$ cat config.mk
export PLATFORM = ihp-sg13g2
export DESIGN_NAME = orc_mem_arbiter
export DESIGN_NICKNAME = d
export VERILOG_FILES = /design/src/rtl/orc_mem_arbiter_pkg.sv /design/src/rtl/orc_mem_arbiter_rr_pick3.sv /design/src/rtl/orc_mem_arbiter.sv
export SDC_FILE = /design/constraint.sdc
export NUM_CORES = 1
export LEC_CHECK = 0
export CORE_UTILIZATION = 40
export DETAILED_ROUTE_END_ITERATION = 16
export DONT_BUFFER_PORTS = 1
export HOLD_SLACK_MARGIN = 0.12
export MAX_ROUTING_LAYER = Metal4
export PLACE_DENSITY = 0.6
export SYNTH_ARGS = -nofsm -noshare
export SYNTH_HDL_FRONTEND = slang
export SYNTH_SLANG_ARGS = --single-unit
$ cat constraint.sdc
create_clock -name clk -period 1.1 [get_ports clk]
set_clock_uncertainty 0.05 [all_clocks]
set_input_delay 0.055 -clock clk [delete_from_list [all_inputs] [get_ports clk]]
set_output_delay 0.055 -clock clk [all_outputs]
set_load 0.02 [all_outputs]
$ cat src/rtl/orc_mem_arbiter_pkg.sv
// Shared types and constants for the ORC_R32I memory arbiter.
package orc_arb_pkg;

  typedef enum logic [1:0] {
    ST_IDLE    = 2'd0,
    ST_ISSUE   = 2'd1,
    ST_WAIT    = 2'd2,
    ST_RELEASE = 2'd3
  } arb_state_t;

  localparam logic [1:0]  REQ_INST = 2'd0;
  localparam logic [1:0]  REQ_RD   = 2'd1;
  localparam logic [1:0]  REQ_WR   = 2'd2;

  // Console MMIO word; the arbiter treats it as ordinary memory.
  localparam logic [31:0] CONSOLE_ADDR = 32'h1000_0000;

  // Next requester index in rotation; an out-of-range index wraps to inst.
  function automatic logic [1:0] rr_next(input logic [1:0] idx);
    logic [1:0] nxt;
    if (idx >= REQ_WR) nxt = REQ_INST;
    else               nxt = idx + 2'd1;
    return nxt;
  endfunction

endpackage

$ cat src/rtl/orc_mem_arbiter_rr_pick3.sv
// Combinational 3-way round-robin picker: first active request after 'last'.
module orc_rr_pick3
  import orc_arb_pkg::*;
(
  input  logic [2:0] req,
  input  logic [1:0] last,
  output logic [1:0] grant,
  output logic       valid
);

  logic [1:0] c0;
  logic [1:0] c1;
  logic [1:0] c2;

  // Scan order is last+1, last+2, last+3 (mod 3).
  always_comb begin
    c0    = rr_next(last);
    c1    = rr_next(c0);
    c2    = rr_next(c1);
    valid = |req;
    grant = REQ_INST;
    if (req[c0])      grant = c0;
    else if (req[c1]) grant = c1;
    else if (req[c2]) grant = c2;
  end

endmodule

$ cat src/rtl/orc_mem_arbiter.sv
// Round-robin arbiter putting inst-fetch, data-read and data-write requests
// onto one single-port memory bus, with a per-transaction ack timeout.
module orc_mem_arbiter
  import orc_arb_pkg::*;
#(
  parameter int unsigned TIMEOUT_CYCLES = 255
) (
  input  logic        clk,
  input  logic        resetn,
  input  logic        i_inst_read,
  input  logic [31:0] i_inst_read_addr,
  output logic        o_inst_read_ack,
  output logic [31:0] o_inst_read_data,
  input  logic        i_master_read,
  input  logic [31:0] i_master_read_addr,
  output logic        o_master_read_ack,
  output logic [31:0] o_master_read_data,
  input  logic        i_master_write,
  input  logic [31:0] i_master_write_addr,
  input  logic [31:0] i_master_write_data,
  input  logic [3:0]  i_master_write_byte_enable,
  output logic        o_master_write_ack,
  output logic        o_mem_read,
  output logic        o_mem_write,
  output logic [31:0] o_mem_addr,
  output logic [31:0] o_mem_wdata,
  output logic [3:0]  o_mem_byte_enable,
  input  logic        i_mem_ack,
  input  logic [31:0] i_mem_rdata,
  output logic        o_bus_error
);

  localparam logic [8:0] TMO9 = 9'(TIMEOUT_CYCLES);
  localparam logic [7:0] TMO8 = 8'(TIMEOUT_CYCLES);

  arb_state_t state;
  arb_state_t state_next;

  logic [1:0]  last_grant;
  logic [1:0]  grant;
  logic [7:0]  cnt;
  logic [8:0]  cnt_inc;

  logic [1:0]  pick_grant;
  logic        pick_valid;

  logic        do_grant;
  logic        do_complete;
  logic        timed_out;

  orc_rr_pick3 u_pick (
    .req   ({i_master_write, i_master_read, i_inst_read}),
    .last  (last_grant),
    .grant (pick_grant),
    .valid (pick_valid)
  );

  // cnt is cleared on the grant edge, so it reads 0 in ISSUE and counts
  // cycles since the strobe; timeout fires when the next count hits the limit.
  assign cnt_inc = {1'b0, cnt} + 9'd1;

  // State register.
  always_ff @(posedge clk) begin
    if (!resetn) state <= ST_IDLE;
    else         state <= state_next;
  end

  // Next-state and transaction control decode.
  always_comb begin
    state_next  = state;
    do_grant    = 1'b0;
    do_complete = 1'b0;
    timed_out   = 1'b0;
    case (state)
      ST_IDLE: begin
        if (pick_valid) begin
          do_grant   = 1'b1;
          state_next = ST_ISSUE;
        end
      end
      ST_ISSUE: state_next = ST_WAIT;
      ST_WAIT: begin
        if (i_mem_ack) begin
          do_complete = 1'b1;
          state_next  = ST_RELEASE;
        end else if (cnt_inc >= TMO9) begin
          do_complete = 1'b1;
          timed_out   = 1'b1;
          state_next  = ST_RELEASE;
        end
      end
      ST_RELEASE: state_next = ST_IDLE;
      default:    state_next = ST_IDLE;
    endcase
  end

  // Timeout counter, saturating at the limit.
  always_ff @(posedge clk) begin
    if (!resetn) begin
      cnt <= 8'd0;
    end else if (do_grant) begin
      cnt <= 8'd0;
    end else if (state == ST_ISSUE || state == ST_WAIT) begin
      cnt <= (cnt_inc >= TMO9) ? TMO8 : cnt_inc[7:0];
    end
  end

  // Grant latch and downstream command fields; strobes last one cycle.
  always_ff @(posedge clk) begin
    if (!resetn) begin
      grant             <= REQ_INST;
      o_mem_read        <= 1'b0;
      o_mem_write       <= 1'b0;
      o_mem_addr        <= 32'h0;
      o_mem_wdata       <= 32'h0;
      o_mem_byte_enable <= 4'h0;
    end else begin
      o_mem_read  <= 1'b0;
      o_mem_write <= 1'b0;
      if (do_grant) begin
        grant <= pick_grant;
        case (pick_grant)
          REQ_WR: begin
            o_mem_write       <= 1'b1;
            o_mem_addr        <= i_master_write_addr;
            o_mem_wdata       <= i_master_write_data;
            o_mem_byte_enable <= i_master_write_byte_enable;
          end
          REQ_RD: begin
            o_mem_read        <= 1'b1;
            o_mem_addr        <= i_master_read_addr;
            o_mem_wdata       <= 32'h0;
            o_mem_byte_enable <= 4'hF;
          end
          default: begin
            o_mem_read        <= 1'b1;
            o_mem_addr        <= i_inst_read_addr;
            o_mem_wdata       <= 32'h0;
            o_mem_byte_enable <= 4'hF;
          end
        endcase
      end
    end
  end

  // Completion: one-cycle requester ack, read data capture, bus error pulse.
  always_ff @(posedge clk) begin
    if (!resetn) begin
      last_grant         <= REQ_WR;
      o_inst_read_ack    <= 1'b0;
      o_inst_read_data   <= 32'h0;
      o_master_read_ack  <= 1'b0;
      o_master_read_data <= 32'h0;
      o_master_write_ack <= 1'b0;
      o_bus_error        <= 1'b0;
    end else begin
      o_inst_read_ack    <= 1'b0;
      o_master_read_ack  <= 1'b0;
      o_master_write_ack <= 1'b0;
      o_bus_error        <= 1'b0;
      if (do_complete) begin
        last_grant  <= grant;
        o_bus_error <= timed_out;
        case (grant)
          REQ_WR: o_master_write_ack <= 1'b1;
          REQ_RD: begin
            o_master_read_ack  <= 1'b1;
            o_master_read_data <= timed_out ? 32'h0 : i_mem_rdata;
          end
          default: begin
            o_inst_read_ack  <= 1'b1;
            o_inst_read_data <= timed_out ? 32'h0 : i_mem_rdata;
          end
        endcase
      end
    end
  end

endmodule

$ cat ihp-sg13g2_excerpts/config.mk
# Excerpt of ihp-sg13g2/config.mk
# The design's config.mk overrides what is set with ?=.
export DONT_USE_CELLS += \
sg13g2_lgcp_1 \
sg13g2_sighold \
sg13g2_slgcp_1 \
sg13g2_dfrbp_2
export MIN_ROUTING_LAYER    ?= Metal2
export MAX_ROUTING_LAYER    ?= Metal5
$ cat ihp-sg13g2_excerpts/tech.lef
# Excerpt of ihp-sg13g2/lef/sg13g2_tech.lef
LAYER Metal1
  TYPE ROUTING ;
  DIRECTION HORIZONTAL ;
  PITCH 0.42 ;
  WIDTH 0.16 ;
END Metal1
LAYER Metal2
  TYPE ROUTING ;
  DIRECTION VERTICAL ;
  PITCH 0.48 ;
  WIDTH 0.20 ;
END Metal2
LAYER Metal3
  TYPE ROUTING ;
  DIRECTION HORIZONTAL ;
  PITCH 0.42 ;
  WIDTH 0.20 ;
END Metal3
LAYER Metal4
  TYPE ROUTING ;
  DIRECTION VERTICAL ;
  PITCH 0.48 ;
  WIDTH 0.20 ;
END Metal4
LAYER Metal5
  TYPE ROUTING ;
  DIRECTION HORIZONTAL ;
  PITCH 0.42 ;
  WIDTH 0.20 ;
END Metal5
# Excerpt of ihp-sg13g2/lef/sg13g2_stdcell.lef
SITE CoreSite
  CLASS CORE ;
  SIZE 0.48 BY 3.78 ;
END CoreSite
$ cat ihp-sg13g2_excerpts/setRC.tcl
# Excerpt of ihp-sg13g2/setRC.tcl
# Resistance in kohm and capacitance in pF, per um of wire. Final timing uses extracted values instead.
set_layer_rc -layer Metal2 -resistance 2.53519E-03 -capacitance 1.69121E-04
set_layer_rc -layer Metal3 -resistance 1.54329E-03 -capacitance 1.82832E-04
set_layer_rc -layer Metal4 -resistance 6.31424E-04 -capacitance 1.66454E-04
set_layer_rc -layer Metal5 -resistance 6.84051E-04 -capacitance 8.57431E-05
set_wire_rc -signal -resistance 2.07259E-03 -capacitance 1.73072E-04
set_wire_rc -clock -resistance 2.48603E-03 -capacitance 1.44812E-04
$ cat ihp-sg13g2_excerpts/cells.lib
/* An excerpt, not the whole library; the values are those that the flow read. Cells: for some kinds
   of gate, the type with the most instances after synthesis of the first run. It also covers part
   of the worst setup path after synthesis of the first run. Some of that path's arcs have their
   delay table, with only the index points near the path's slews and loads. Of an arc's conditions,
   only those that set its delay on the path are kept. The other tables are samples, cut to their
   first index points. Other cells, attributes and tables are omitted. */
/* ihp-sg13g2/lib/sg13g2_stdcell_typ_1p20V_25C.lib */
library (sg13g2_stdcell_typ_1p20V_25C) {
  delay_model : table_lookup;
  capacitive_load_unit (1,pf);
  leakage_power_unit : "1pW";
  time_unit : "1ns";
  voltage_unit : "1V";
  nom_temperature : 25;
  nom_voltage : 1.2;
  operating_conditions (sg13g2_stdcell_typ_1p20V_25C) {
    process : 1;
    temperature : 25;
    voltage : 1.2;
  }
  power_lut_template (POWER_7x7ds1) {
    variable_1 : input_transition_time;
    variable_2 : total_output_net_capacitance;
  }
  lu_table_template (TIMING_DELAY_7x7ds1) {
    variable_1 : input_net_transition;
    variable_2 : total_output_net_capacitance;
  }
  power_lut_template (passive_POWER_7x1ds1) {
    variable_1 : input_transition_time;
  }
  cell (sg13g2_a22oi_1) {
    area : 10.8486;
    cell_leakage_power : 138.865;
    pin (Y) {
      direction : "output";
      function : "!((A1*A2)+(B1*B2))";
      internal_power () {
        related_pin : "B2";
        rise_power (POWER_7x7ds1) {
          index_1 ("0.0186, 0.0966");
          index_2 ("0.001, 0.0234, 0.039");
          values ( \
            "0.00281697, 0.00308297, 0.00307013", \
            "0.0025287, 0.00283682, 0.00290259" \
          );
        }
      }
    }
    pin (A1) {
      direction : "input";
      capacitance : 0.00310361;
    }
    pin (A2) {
      direction : "input";
      capacitance : 0.00309569;
    }
    pin (B1) {
      direction : "input";
      capacitance : 0.00303787;
    }
    pin (B2) {
      direction : "input";
      capacitance : 0.00301539;
    }
  }
  cell (sg13g2_buf_16) {
    area : 45.36;
    pin (X) {
      direction : "output";
      function : "A";
      timing () {
        related_pin : "A";
        timing_sense : positive_unate;
        timing_type : combinational;
        cell_fall (TIMING_DELAY_7x7ds1) {
          index_1 ("0.0186, 0.0966");
          index_2 ("0.001, 0.3744, 0.624");
          values ( \
            "0.0631229, 0.12956, 0.165312", \
            "0.100157, 0.167888, 0.203552" \
          );
        }
      }
    }
    pin (A) {
      direction : "input";
      capacitance : 0.0170499;
    }
  }
  cell (sg13g2_dfrbpq_1) {
    area : 48.9888;
    cell_leakage_power : 510.516;
    pin (Q) {
      direction : "output";
      function : "IQ";
    }
    pin (CLK) {
      direction : "input";
      capacitance : 0.00276968;
      internal_power () {
        rise_power (passive_POWER_7x1ds1) {
          index_1 ("0.0186, 0.0966, 0.174");
          values ( \
            "0.0110468, 0.0106605, 0.0106869" \
          );
        }
      }
    }
    pin (D) {
      direction : "input";
      capacitance : 0.00141962;
    }
    pin (RESET_B) {
      direction : "input";
      capacitance : 0.00508666;
    }
    ff (IQ,IQN) {
      clear : "RESET_B'";
      clocked_on : "CLK";
      next_state : "D";
    }
  }
  cell (sg13g2_inv_1) {
    area : 5.4432;
    cell_leakage_power : 63.0032;
    pin (Y) {
      direction : "output";
      function : "!(A)";
    }
    pin (A) {
      direction : "input";
      capacitance : 0.00286745;
    }
  }
  cell (sg13g2_nor2_1) {
    area : 7.2576;
    cell_leakage_power : 82.9235;
    pin (Y) {
      direction : "output";
      function : "!(A+B)";
    }
    pin (A) {
      direction : "input";
      capacitance : 0.00304068;
    }
    pin (B) {
      direction : "input";
      capacitance : 0.00291906;
    }
  }
  cell (sg13g2_nor2_2) {
    area : 10.8864;
    pin (Y) {
      direction : "output";
      function : "!(A+B)";
      timing () {
        related_pin : "A";
        timing_sense : negative_unate;
        timing_type : combinational;
        cell_rise (TIMING_DELAY_7x7ds1) {
          index_1 ("0.0186, 0.0966");
          index_2 ("0.001, 0.0234");
          values ( \
            "0.0393946, 0.106203", \
            "0.0627281, 0.136898" \
          );
        }
      }
    }
    pin (A) {
      direction : "input";
      capacitance : 0.00580332;
    }
    pin (B) {
      direction : "input";
      capacitance : 0.00560432;
    }
  }
  cell (sg13g2_o21ai_1) {
    area : 9.072;
    cell_leakage_power : 126.64;
    pin (Y) {
      direction : "output";
      function : "!((A1+A2)*B1)";
      timing () {
        related_pin : "B1";
        timing_sense : negative_unate;
        timing_type : combinational;
        when : "(!A1 * A2)";
        cell_rise (TIMING_DELAY_7x7ds1) {
          index_1 ("0.0186, 0.0966");
          index_2 ("0.001, 0.0234");
          values ( \
            "0.0262113, 0.103863", \
            "0.049992, 0.147256" \
          );
        }
      }
    }
    pin (A1) {
      direction : "input";
      capacitance : 0.00337155;
    }
    pin (A2) {
      direction : "input";
      capacitance : 0.0033406;
    }
    pin (B1) {
      direction : "input";
      capacitance : 0.00320963;
    }
  }
  cell (sg13g2_or4_2) {
    area : 16.3296;
    pin (X) {
      direction : "output";
      function : "(A+B+C+D)";
      timing () {
        related_pin : "A";
        timing_sense : positive_unate;
        timing_type : combinational;
        cell_fall (TIMING_DELAY_7x7ds1) {
          index_1 ("0.0186, 0.0966, 0.174");
          index_2 ("0.001, 0.0468");
          values ( \
            "0.231704, 0.337034", \
            "0.257882, 0.363022", \
            "0.277402, 0.382876" \
          );
        }
      }
    }
    pin (A) {
      direction : "input";
      capacitance : 0.00256792;
    }
    pin (B) {
      direction : "input";
      capacitance : 0.00249513;
    }
    pin (C) {
      direction : "input";
      capacitance : 0.0024635;
    }
    pin (D) {
      direction : "input";
      capacitance : 0.00237806;
    }
  }
}
; ---- Word level (Yosys, flattened, before mapping)
; Cells that the tools add are included.
[word_totals]
inputBits = 170
register_bits = 152
wordCells = 80
[classes]
n_lt_le_gt_ge = 7
muxes = 33
n_eq_ne = 9
n_reduce_logical = 10
n_addsub = 4
n_bitwise = 2
[ops]
columns = operator, n
row1 = $mux W32, 2
row2 = $pmux W32 S2, 1
row3 = $mux W2, 9
row4 = $mux W1, 15
row5 = $reduce_and A2 Y1, 5
row6 = $add A8 B1 Y9 const B, 1
row7 = $ge A9 B8 Y1 const B, 1
row8 = $lt A2 B3 Y1 const B, 3
row9 = $eq A2 B2 Y1 const B, 4
row10 = $mux W8, 1
row11 = $pmux W2 S4, 1
row12 = $add A2 B1 Y2 const B, 3
row13 = $bmux W1 S2, 3
row14 = $eq A2 B1 Y1 const B, 3
row15 = $ge A2 B2 Y1 const B, 3
row16 = $mux W4, 1
row17 = $reduce_or A2 Y1, 2
row18 = $ne A3 B2 Y1 const B, 1
row19 = $reduce_or A3 Y1, 1
row20 = $logic_not A2 Y1, 1
row21 = $ne A2 B2 Y1 const B, 1
row22 = $not A1 Y1, 2
row23 = $logic_or A1 B1 Y1, 1

; ---- Depth between registers and ports, before layout
; Gate-level depths: netlist of the first run.
[depth]
word_depth = 13
depth_mapped = 8

; ---- Cells and area by module
; A second synthesis of the first run with hierarchy kept.
[hier_totals]
cells_unflattened = 691
hier_area_um2 = 13316.4
[modules_own_cells]
columns = mod, cells_each, area_each_um2, instances
row1 = orc_mem_arbiter, 682, 13232.9, 1
row2 = orc_rr_pick3, 9, 83.5, 1

; ---- Worst setup path after synthesis of the first run
; No wires, ideal clock.
[synth_path]
path_kind = reg2reg
from = register state[1]
to = register o_mem_addr[25]
stages_incl_launch_ff = 9
t_required_ns = 0.922
synth_period_minus_slack_ns = 1.192
arrival_time_ns = 1.014
setup_time_ns = 0.128
slack_ns = -0.092
cell_sequence = dfrbpq_1 -> buf_16 -> or4_2 -> buf_4 -> nor2_2 -> buf_4 -> buf_2 -> a22oi_1 -> o21ai_1
[synth_between]
elab_chain_cells = 2
[synth_lines]
columns = item, line_no
row1 = from (decl), orc_mem_arbiter.sv:36  ; arb_state_t state;
row2 = from (signal assigned), orc_mem_arbiter.sv:65  ; else state <= state_next;
row3 = $logic_not A2 Y1, orc_mem_arbiter.sv:74  ; case (state)
row4 = $mux W1, orc_mem_arbiter.sv:74
row5 = to (signal assigned), orc_mem_arbiter.sv:125  ; o_mem_addr <= i_master_write_addr;
row6 = to (signal assigned), orc_mem_arbiter.sv:131  ; o_mem_addr <= i_master_read_addr;
row7 = to (signal assigned), orc_mem_arbiter.sv:137  ; o_mem_addr <= i_inst_read_addr;
row8 = to (decl), orc_mem_arbiter.sv:25  ; output logic [31:0] o_mem_addr,
; No other way between the ends.
; A chain may end at the register's enable or synchronous reset.

; ---- Final worst setup path of the first run
[layout_path]
from = register state[1]
to = register o_mem_wdata[16]
[layout_between]
elab_chain_cells = 2
[layout_lines]
columns = item, line_no
row1 = $logic_not A2 Y1, orc_mem_arbiter.sv:74
row2 = $mux W1, orc_mem_arbiter.sv:74
row3 = to (signal assigned), orc_mem_arbiter.sv:126  ; o_mem_wdata <= i_master_write_data;
row4 = to (decl), orc_mem_arbiter.sv:26  ; output logic [31:0] o_mem_wdata,
; No other way between the ends.

; ---- The excerpt's cells in the synthesized netlist of the first run
[synth_cell_usage]
columns = lib_cell, n, area_um2
row1 = a22oi_1, 161, 1746.6
row2 = dfrbpq_1, 152, 7446.3
row3 = nor2_1, 84, 609.6
row4 = o21ai_1, 41, 372.0
row5 = inv_1, 35, 190.5
row6 = nor2_2, 5, 54.4
row7 = or4_2, 2, 32.7
row8 = buf_16, 1, 45.4
row9 = types not in the excerpt (24), 104, 1037.8
row10 = all cells, 585, 11535.3

; ---- Worst setup path after synthesis of the first run, arc by arc
; No wires, ideal clock.
[synth_path_start]
path_kind = reg2reg
launch_clk_at_ns = 0.0000
[synth_path_arcs]
columns = lib_cell, arc, edges, input_slew_ns, fanout, load_pF, cell_delay_ns, t_out_ns
row1 = dfrbpq_1, CLK -> Q, rise -> fall, 0.0000, 1, 0.0168, 0.1839, 0.1839
row2 = buf_16, A -> X, fall -> fall, 0.0597, 7, 0.0254, 0.0870, 0.2709
row3 = or4_2, A -> X, fall -> fall, 0.0221, 1, 0.0036, 0.2388, 0.5096
row4 = buf_4, A -> X, fall -> fall, 0.0529, 7, 0.0224, 0.0938, 0.6035
row5 = nor2_2, A -> Y, fall -> rise, 0.0330, 3, 0.0084, 0.0664, 0.6698
row6 = buf_4, A -> X, rise -> rise, 0.0637, 10, 0.0297, 0.1186, 0.7884
row7 = buf_2, A -> X, rise -> rise, 0.0479, 10, 0.0318, 0.1175, 0.9059
row8 = a22oi_1, B1 -> Y, rise -> fall, 0.0754, 1, 0.0031, 0.0677, 0.9736
row9 = o21ai_1, B1 -> Y, fall -> rise, 0.0588, 1, 0.0014, 0.0401, 1.0136
[synth_capture]
arrival_time_ns = 1.0136
t_required_ns = 0.9217
slack_ns = -0.0919

==> impl_metrics.env, run 1 <==
export IMPL_outcome="complete, but fails checks"
export IMPL_violations="hold timing, fanout limit, setup timing"
export IMPL_max_stage_delay_ns=0.26
export IMPL_drv_slew=0
export IMPL_cts_tree="built"
export IMPL_cp_common_cell="buf_8"
export IMPL_hold_class="in2reg"
export IMPL_grt_pass1_vias=6299
export IMPL_hold_violations=18
export IMPL_syn_inst=585
export IMPL_p_leak_nw=785.6
export IMPL_setup_tns_ns=-6.136
export IMPL_clockBufferDepth=3
export IMPL_synth_flop_cell="dfrbpq_1"
export IMPL_period_needed_ns=1.247
export IMPL_ant_nets=0
export IMPL_route_detailed_drc=0
export IMPL_drv_fanout=1
export IMPL_area_delta_synth_final_pct=65.29
export IMPL_ys_seq_area_share_pct=64.55
export IMPL_cp_end_kind="flop"
export IMPL_critPathLaunchType="flop"
export IMPL_timing_critical_path_buf_inv=4
export IMPL_vias=6532
export IMPL_slew_headroom_pct=90.19
export IMPL_synth_area_mm2=0.01154
export IMPL_clkSinkCount=152
export IMPL_crit_fanout=8
export IMPL_grt_max_degree=17
export IMPL_power_frac_clock_pct=38.1
export IMPL_powerDensity_mw_per_mm2=860.0
export IMPL_root_buffer="buf_8"
export IMPL_setup_violations=119
export IMPL_dp_final_hpwl_um=22730
export IMPL_fp_dieW_um=204.9
export IMPL_crit_chain="or4_2 -> nor2_2 -> buf_8 -> buf_8 -> buf_16 -> a22oi_1 -> inv_1"
export IMPL_wl_um=37690
export IMPL_finish_instance_area_mm2=0.01908
export IMPL_synth_distinct_cells=32
export IMPL_synth_seq_cells=152
export IMPL_mostFrequentLayoutCells="dlygate4sd3_1 (183), a22oi_1 (161), tiehi (152), dfrbpq_1 (148), nor2_1 (82)"
export IMPL_coreArea_mm2=0.02818
export IMPL_grt_usage_pct=14.83
export IMPL_ios=308
export IMPL_wl_per_cell_um=35.39
export IMPL_final_min_period_over_clock_period_pct=113.4
export IMPL_crit_family="simple AND/OR/NAND/NOR gates"
export IMPL_hold_worst_slack_ns=-0.2748
export IMPL_dpl_cell_count=788
export IMPL_final_cells=1065
export IMPL_gp_congestion=0.7218
export IMPL_dieArea_mm2=0.04197
export IMPL_drive_above_1_share_pct=13.90
export IMPL_grt_pass1_wl_um=50350
export IMPL_clk_latency_ns=0.37
export IMPL_drv_cap=0
export IMPL_p_seq_share_pct=50.9
export IMPL_ys_warn_count=1
export IMPL_r2r_setup_slack_ns=-0.15
export IMPL_portBuffers=0
export IMPL_die_y_um=204.9
export IMPL_path_class="reg2reg"
export IMPL_via_per_inst=6.133
export IMPL_dpl_worst_slack_ns=-0.1877
export IMPL_path_clk_slew_ns=0.03
export IMPL_swShare_pct=18.79
export IMPL_ctsHtreeMaxLevel=5
export IMPL_p_sw_mw=3.082
export IMPL_fp_row_count=44
export IMPL_antenna_found_initial=0
export IMPL_grt_overflow_total=0
export IMPL_worst_pin_slew_ns=0.2461
export IMPL_fin_ws_ns=-0.1469
export IMPL_numCtsBuffers=49
export IMPL_max_freq_mhz=802.0
export IMPL_start_util_pct=40.95
export IMPL_crit_arrival_ns=1.44
export IMPL_rsz0062_at_grt="true"
export IMPL_nNetsFinal=1229
export IMPL_place_area_mm2=0.01351
export IMPL_antenna_cells=0
export IMPL_mostFrequentLayoutCell="dlygate4sd3_1"
export IMPL_max_vdd_ir_drop_v=0.008855
export IMPL_synth_area_per_cell_um2=19.73
export IMPL_intPower_mw=13.32
export IMPL_crit_slowest_cell="or4_2"
export IMPL_drt_pass1_iterations=5
export IMPL_cp_data_required_time_ns=1.29
export IMPL_pwr_share_comb_pct=11.0
export IMPL_first_iter_violations=377
export IMPL_tap_cells=0
-- stage by stage --
| stage | hold slack, ns | power (mW) | util (%) |
|---|---|---|---|
| 3_5_place_dp | 0.1031 | 9.344 | 47.93 |
| 4_1_cts | -0.2897 | 16.10 | 65.18 |
| 2_1_floorplan | 0.1158 | 8.912 | - |
| 5_1_grt | -0.2840 | 16.83 | 67.69 |
| 6_report | -0.2748 | 16.41 | 67.69 |
| 3_3_place_gp | 0.09101 | 9.315 | 47.88 |
-- what timing repair did --
item,in CTS,in global routing
setup buffers,20,18
hold buffers,174,11
endpoints found under the hold margin,150,29
cloned,0,0
setup endpoints to repair,131,145
gates resized for setup,37,47
pin swaps,16,67
-- power groups by stage --
| stage | combinational (mW) | clock, mW | sequential [mW] |
|---|---|---|---|
| after floorplan | 0.624 | 0 | 8.29 |
| after global placement | 0.928 | 0 | 8.39 |
| after detailed placement | 0.953 | 0 | 8.39 |
| after CTS | 1.51 | 6.26 | 8.33 |
| after global routing | 1.90 | 6.55 | 8.37 |
| final | 1.81 | 6.24 | 8.35 |
-- cell type report --
type / count / area [um2]
clock buffer: 49 / 1504
clock inverter: 8 / 43.55
fill: 1154 / 9105
inverter: 35 / 190.5
multi-input combinational: 346 / 3420
sequential: 152 / 7454
tie: 152 / 1103
timing repair buffer: 323 / 5362
-- kinds of logic after synthesis --
family | count (synthesis) | share of synthesized area (%)
AOI/OAI and AO/OA | 209 | 18.95
xor gates and xnor gates | 3 | 0.3775
buffers and inverters | 86 | 6.009
DFF | 152 | 64.55
muxes | 4 | 0.6449
other | 1 | 0.06292
and+or+nand+nor | 130 | 9.406
-- final timing paths --
kind         startpoint  depth (start not counted)              endpoint
max            state[1]                          7       o_mem_wdata[16]
min              resetn                          2  o_mem_byte_enable[1]
max reg2reg    state[1]                          7       o_mem_wdata[16]
min reg2reg    state[0]                          1              state[0]
-- sequential cells by signal, summed over array words and instances, names as in the netlist --
signal and cells:
o_bus_error 1, grant 2, o_master_read_ack 1, o_mem_write 1, o_master_read_data 32, o_inst_read_data 32, last_grant 2, o_mem_read 1
o_mem_byte_enable 4, o_inst_read_ack 1, o_mem_addr 32, o_master_write_ack 1, state 2, o_mem_wdata 32, cnt 8
-- per-layer routing --
layer / wire length, um / vias up / track usage (%)
Metal5: 0 / - / -
Metal1: - / 3061 / -
Metal3: 16400 / 378 / 16.75
Metal4: 2716 / 0 / 0.9964
Metal2: 18580 / 3093 / 26.17
-- cells in the mapped netlist (5+ instances only) --
cell        n  area [um2]
buf_4       6       87.09
buf_2      19       172.4
nand2_1     5       36.29
a21oi_1     6       54.43
nand2b_1    5       45.36
nand3_1     6       54.43
nor2_2      5       54.43
and2_1      6       54.43
nor2_1     84       609.6
inv_1      35       190.5
o21ai_1    41       372.0
dfrbpq_1  152        7446
buf_1      24       174.2
a22oi_1   161        1747
-- worst register-to-register path, stage by stage, from the launching register on --
cell and delay (ns):
dfrbpq_2 0.20, or4_2 0.26, nor2_2 0.15, buf_8 0.15, buf_8 0.09, buf_16 0.07
a22oi_1 0.08, inv_1 0.08
No activity file was read; power rests on OpenSTA's default activity.
==> run 2, diff against run 1 <==
--- a/config.mk
+++ b/config.mk
@@ -5,12 +5,14 @@
 export SDC_FILE = /design/constraint.sdc
 export NUM_CORES = 1
 export LEC_CHECK = 0
+export ABC_AREA = 1
 export CORE_UTILIZATION = 40
+export CTS_BUF_LIST = sg13g2_buf_4 sg13g2_buf_8
 export DETAILED_ROUTE_END_ITERATION = 16
 export DONT_BUFFER_PORTS = 1
 export HOLD_SLACK_MARGIN = 0.12
 export MAX_ROUTING_LAYER = Metal4
-export PLACE_DENSITY = 0.6
+export PLACE_DENSITY = 0.59
 export SYNTH_ARGS = -nofsm -noshare
 export SYNTH_HDL_FRONTEND = slang
 export SYNTH_SLANG_ARGS = --single-unit
==> run 2 against run 1 <==
Effect of this change: the run ends with fanout limit, setup timing unresolved; sequential share of layout area fell by 3.2 points; clock-buffer cell count did not move; global-route usage fell by 0.82 points; synthesized cell count rose by 49%; critical path type is now in2reg; critical endpoint is now o_mem_addr[15]; largest cell class unchanged.
==> impl_metrics.env, run 2 <==
export IMPL_outcome="complete, but fails checks"
export IMPL_violations="fanout limit, setup timing"
export IMPL_syn_inst=869
export IMPL_setup_violations=114
export IMPL_antenna_cells=0
export IMPL_final_min_period_over_clock_period_pct=126.4
export IMPL_synth_flop_cell="dfrbpq_1"
export IMPL_grt_pass1_wl_um=55400
export IMPL_ios=308
export IMPL_gp_congestion=0.7750
export IMPL_drv_slew=0
export IMPL_coreArea_mm2=0.03336
export IMPL_synth_top_area_share_pct=54.72
export IMPL_dieArea_mm2=0.04816
export IMPL_synth_most_common_cell="dfrbpq_1"
export IMPL_clk_latency_ns=0.30
export IMPL_reg2reg_to="o_master_read_data[9]"
export IMPL_route_detailed_drc=0
export IMPL_powerDensity_mw_per_mm2=737.0
export IMPL_rsz0062_at_grt="true"
export IMPL_startpoint="resetn"
export IMPL_fp_row_count=48
export IMPL_wl_um=38340
export IMPL_area_delta_synth_final_pct=52.93
export IMPL_drv_cap=0
export IMPL_nNetsFinal=1521
export IMPL_antenna_found_initial=0
export IMPL_crit_fanout=8
export IMPL_ys_seq_area_share_pct=54.72
export IMPL_die_y_um=219.5
export IMPL_hold_violations=0
export IMPL_max_vdd_ir_drop_v=0.01074
export IMPL_crit_chain="dlygate4sd3_1 -> inv_1 -> dlygate4sd3_1 -> nor2_1 -> inv_1 -> buf_8 -> buf_8 -> o21ai_1"
export IMPL_clkSinkCount=152
export IMPL_synth_area_top_cells="dfrbpq_1 (55%), nand2_1 (7.7%), a22oi_1 (5.3%)"
export IMPL_max_freq_mhz=719.3
export IMPL_synth_area_leader_cell="dfrbpq_1"
export IMPL_tap_cells=0
export IMPL_worst_pin_slew_ns=0.1950
export IMPL_ys_warn_count=1
export IMPL_mostFrequentLayoutCell="dlygate4sd3_1"
export IMPL_drv_fanout=2
export IMPL_r2r_setup_slack_ns=-0.27
export IMPL_synth_seq_cells=152
export IMPL_hold_depth=6
export IMPL_fp_dieW_um=219.5
export IMPL_p_leak_nw=977.7
export IMPL_ctsHtreeMaxLevel=5
export IMPL_cp_end_kind="flop"
export IMPL_start_util_pct=40.80
export IMPL_timing_critical_path_buf_inv=6
export IMPL_ant_nets=0
export IMPL_grt_max_degree=72
export IMPL_yosys_top_cells_count="dfrbpq_1 (152), nand2_1 (145), nor2_1 (98)"
export IMPL_cts_tree="built"
export IMPL_via_per_inst=5.313
export IMPL_wl_per_cell_um=28.25
export IMPL_numCtsBuffers=49
export IMPL_grt_usage_pct=14.01
export IMPL_dp_final_hpwl_um=24670
export IMPL_crit_slowest_cell="dlygate4sd3_1"
export IMPL_crit_family="buffers and inverters"
export IMPL_final_cells=1357
export IMPL_crit_cells=8
export IMPL_r2r_start="cnt[2]"
export IMPL_synth_area_mm2=0.01361
export IMPL_hold_class="in2reg"
export IMPL_fin_util_pct=62.40
export IMPL_period_needed_ns=1.390
export IMPL_endpoint="o_mem_addr[15]"
export IMPL_synth_distinct_cells=27
export IMPL_dpl_cell_count=1099
export IMPL_ff2ff_path_depth=12
export IMPL_slew_headroom_pct=92.22
export IMPL_path_clk_slew_ns=0.03
export IMPL_synth_area_per_cell_um2=15.66
export IMPL_grt_overflow_total=0
export IMPL_critPathLaunchType="input pin"
export IMPL_grt_pass1_vias=7468
export IMPL_cp_data_required_time_ns=1.21
export IMPL_vias=7210
export IMPL_dpl_worst_slack_ns=-0.2544
export IMPL_max_stage_delay_ns=0.46
export IMPL_drt_pass1_iterations=4
export IMPL_root_buffer="buf_8"
export IMPL_crit_arrival_ns=1.50
export IMPL_fill_cells=1645
export IMPL_mostFrequentLayoutCells="dlygate4sd3_1 (175), tiehi (152), dfrbpq_1 (146), nand2_1 (127), buf_8 (98)"
export IMPL_portBuffers=0
export IMPL_clockBufferDepth=3
export IMPL_fin_ws_ns=-0.2903
export IMPL_path_class="in2reg"
export IMPL_drive_above_1_share_pct=17.46
export IMPL_first_iter_violations=323
[run 2: worst min path at each step]
stage / from / to / slack [ns]
5_1_grt: resetn / state[0] / 0.15
3_3_place_gp: i_master_write_data[31] / o_mem_wdata[31] / 0.11
3_5_place_dp: i_master_write_data[31] / o_mem_wdata[31] / 0.12
2_1_floorplan: i_master_write_data[31] / o_mem_wdata[31] / 0.10
4_1_cts: resetn / last_grant[0] / -0.12
6_report: i_mem_ack / o_master_read_data[8] / 0.16
[run 2: cell type report]
class | count | area, um2 | share of cell area [%]
inverters | 89 | 517.1 | 2.485
tie cells | 152 | 1103 | 5.300
clock buffers | 49 | 1156 | 5.553
repair buffers | 340 | 5363 | 25.77
clock inverters | 8 | 43.55 | 0.2092
flip-flops and latches | 152 | 7457 | 35.83
multi-input cells | 567 | 5173 | 24.85
[run 2: logic make-up (layout without fill, tap and decap cells)]
logic type / count (synthesis) / after routing / synth area share (%)
xor gates and xnor gates: 5 / 5 / 0.5334
and+or+nand+nor: 409 / 409 / 24.81
buffers and inverters: 149 / 486 / 8.694
other: 1 / 152 / 0.05334
AOI/OAI and AO/OA: 153 / 153 / 11.18
DFF: 152 / 152 / 54.72
[run 2: tightest hold or removal path, stage by stage]
cell      delay [ns]
inv_1           0.04
nand2_2         0.05
nand3_1         0.07
buf_4           0.13
nand2b_1        0.06
nor2b_1         0.07
[run 2: per-layer routing]
metal	vias up	global-route usage [%]	wire length [um]
Metal1	3709	-	-
Metal4	0	0.7230	2044
Metal5	-	-	0
Metal2	3230	25.32	20120
Metal3	271	15.54	16170
[run 2: repair_timing]
item / CTS / global route
gates resized for setup: 64 / 79
pin swaps: 18 / 41
setup buffers: 10 / 17
hold buffers: 175 / 3
endpoints found under the setup margin: 141 / 146
endpoints found under the hold margin: 140 / 67
[run 2: stage by stage]
stage / power, mW / hold WS (ns) / area [um2] / TNS [ns]
3_5_place_dp: 9.542 / 0.1227 / 15560 / -19.99
2_1_floorplan: 9.080 / 0.1044 / 14820 / -6.727
3_3_place_gp: 9.524 / 0.1111 / 15560 / -16.13
6_report: 15.34 / 0.1570 / 20810 / -27.19
4_1_cts: 15.13 / -0.1193 / 20090 / -16.67
5_1_grt: 15.90 / 0.1473 / 20810 / -37.49
[run 2: where the power goes]
part	total, mW	switching (mW)	internal (mW)
Combinational	1.98	0.855	1.12
Clock	5.04	1.76	3.28
Sequential	8.32	0.371	7.95
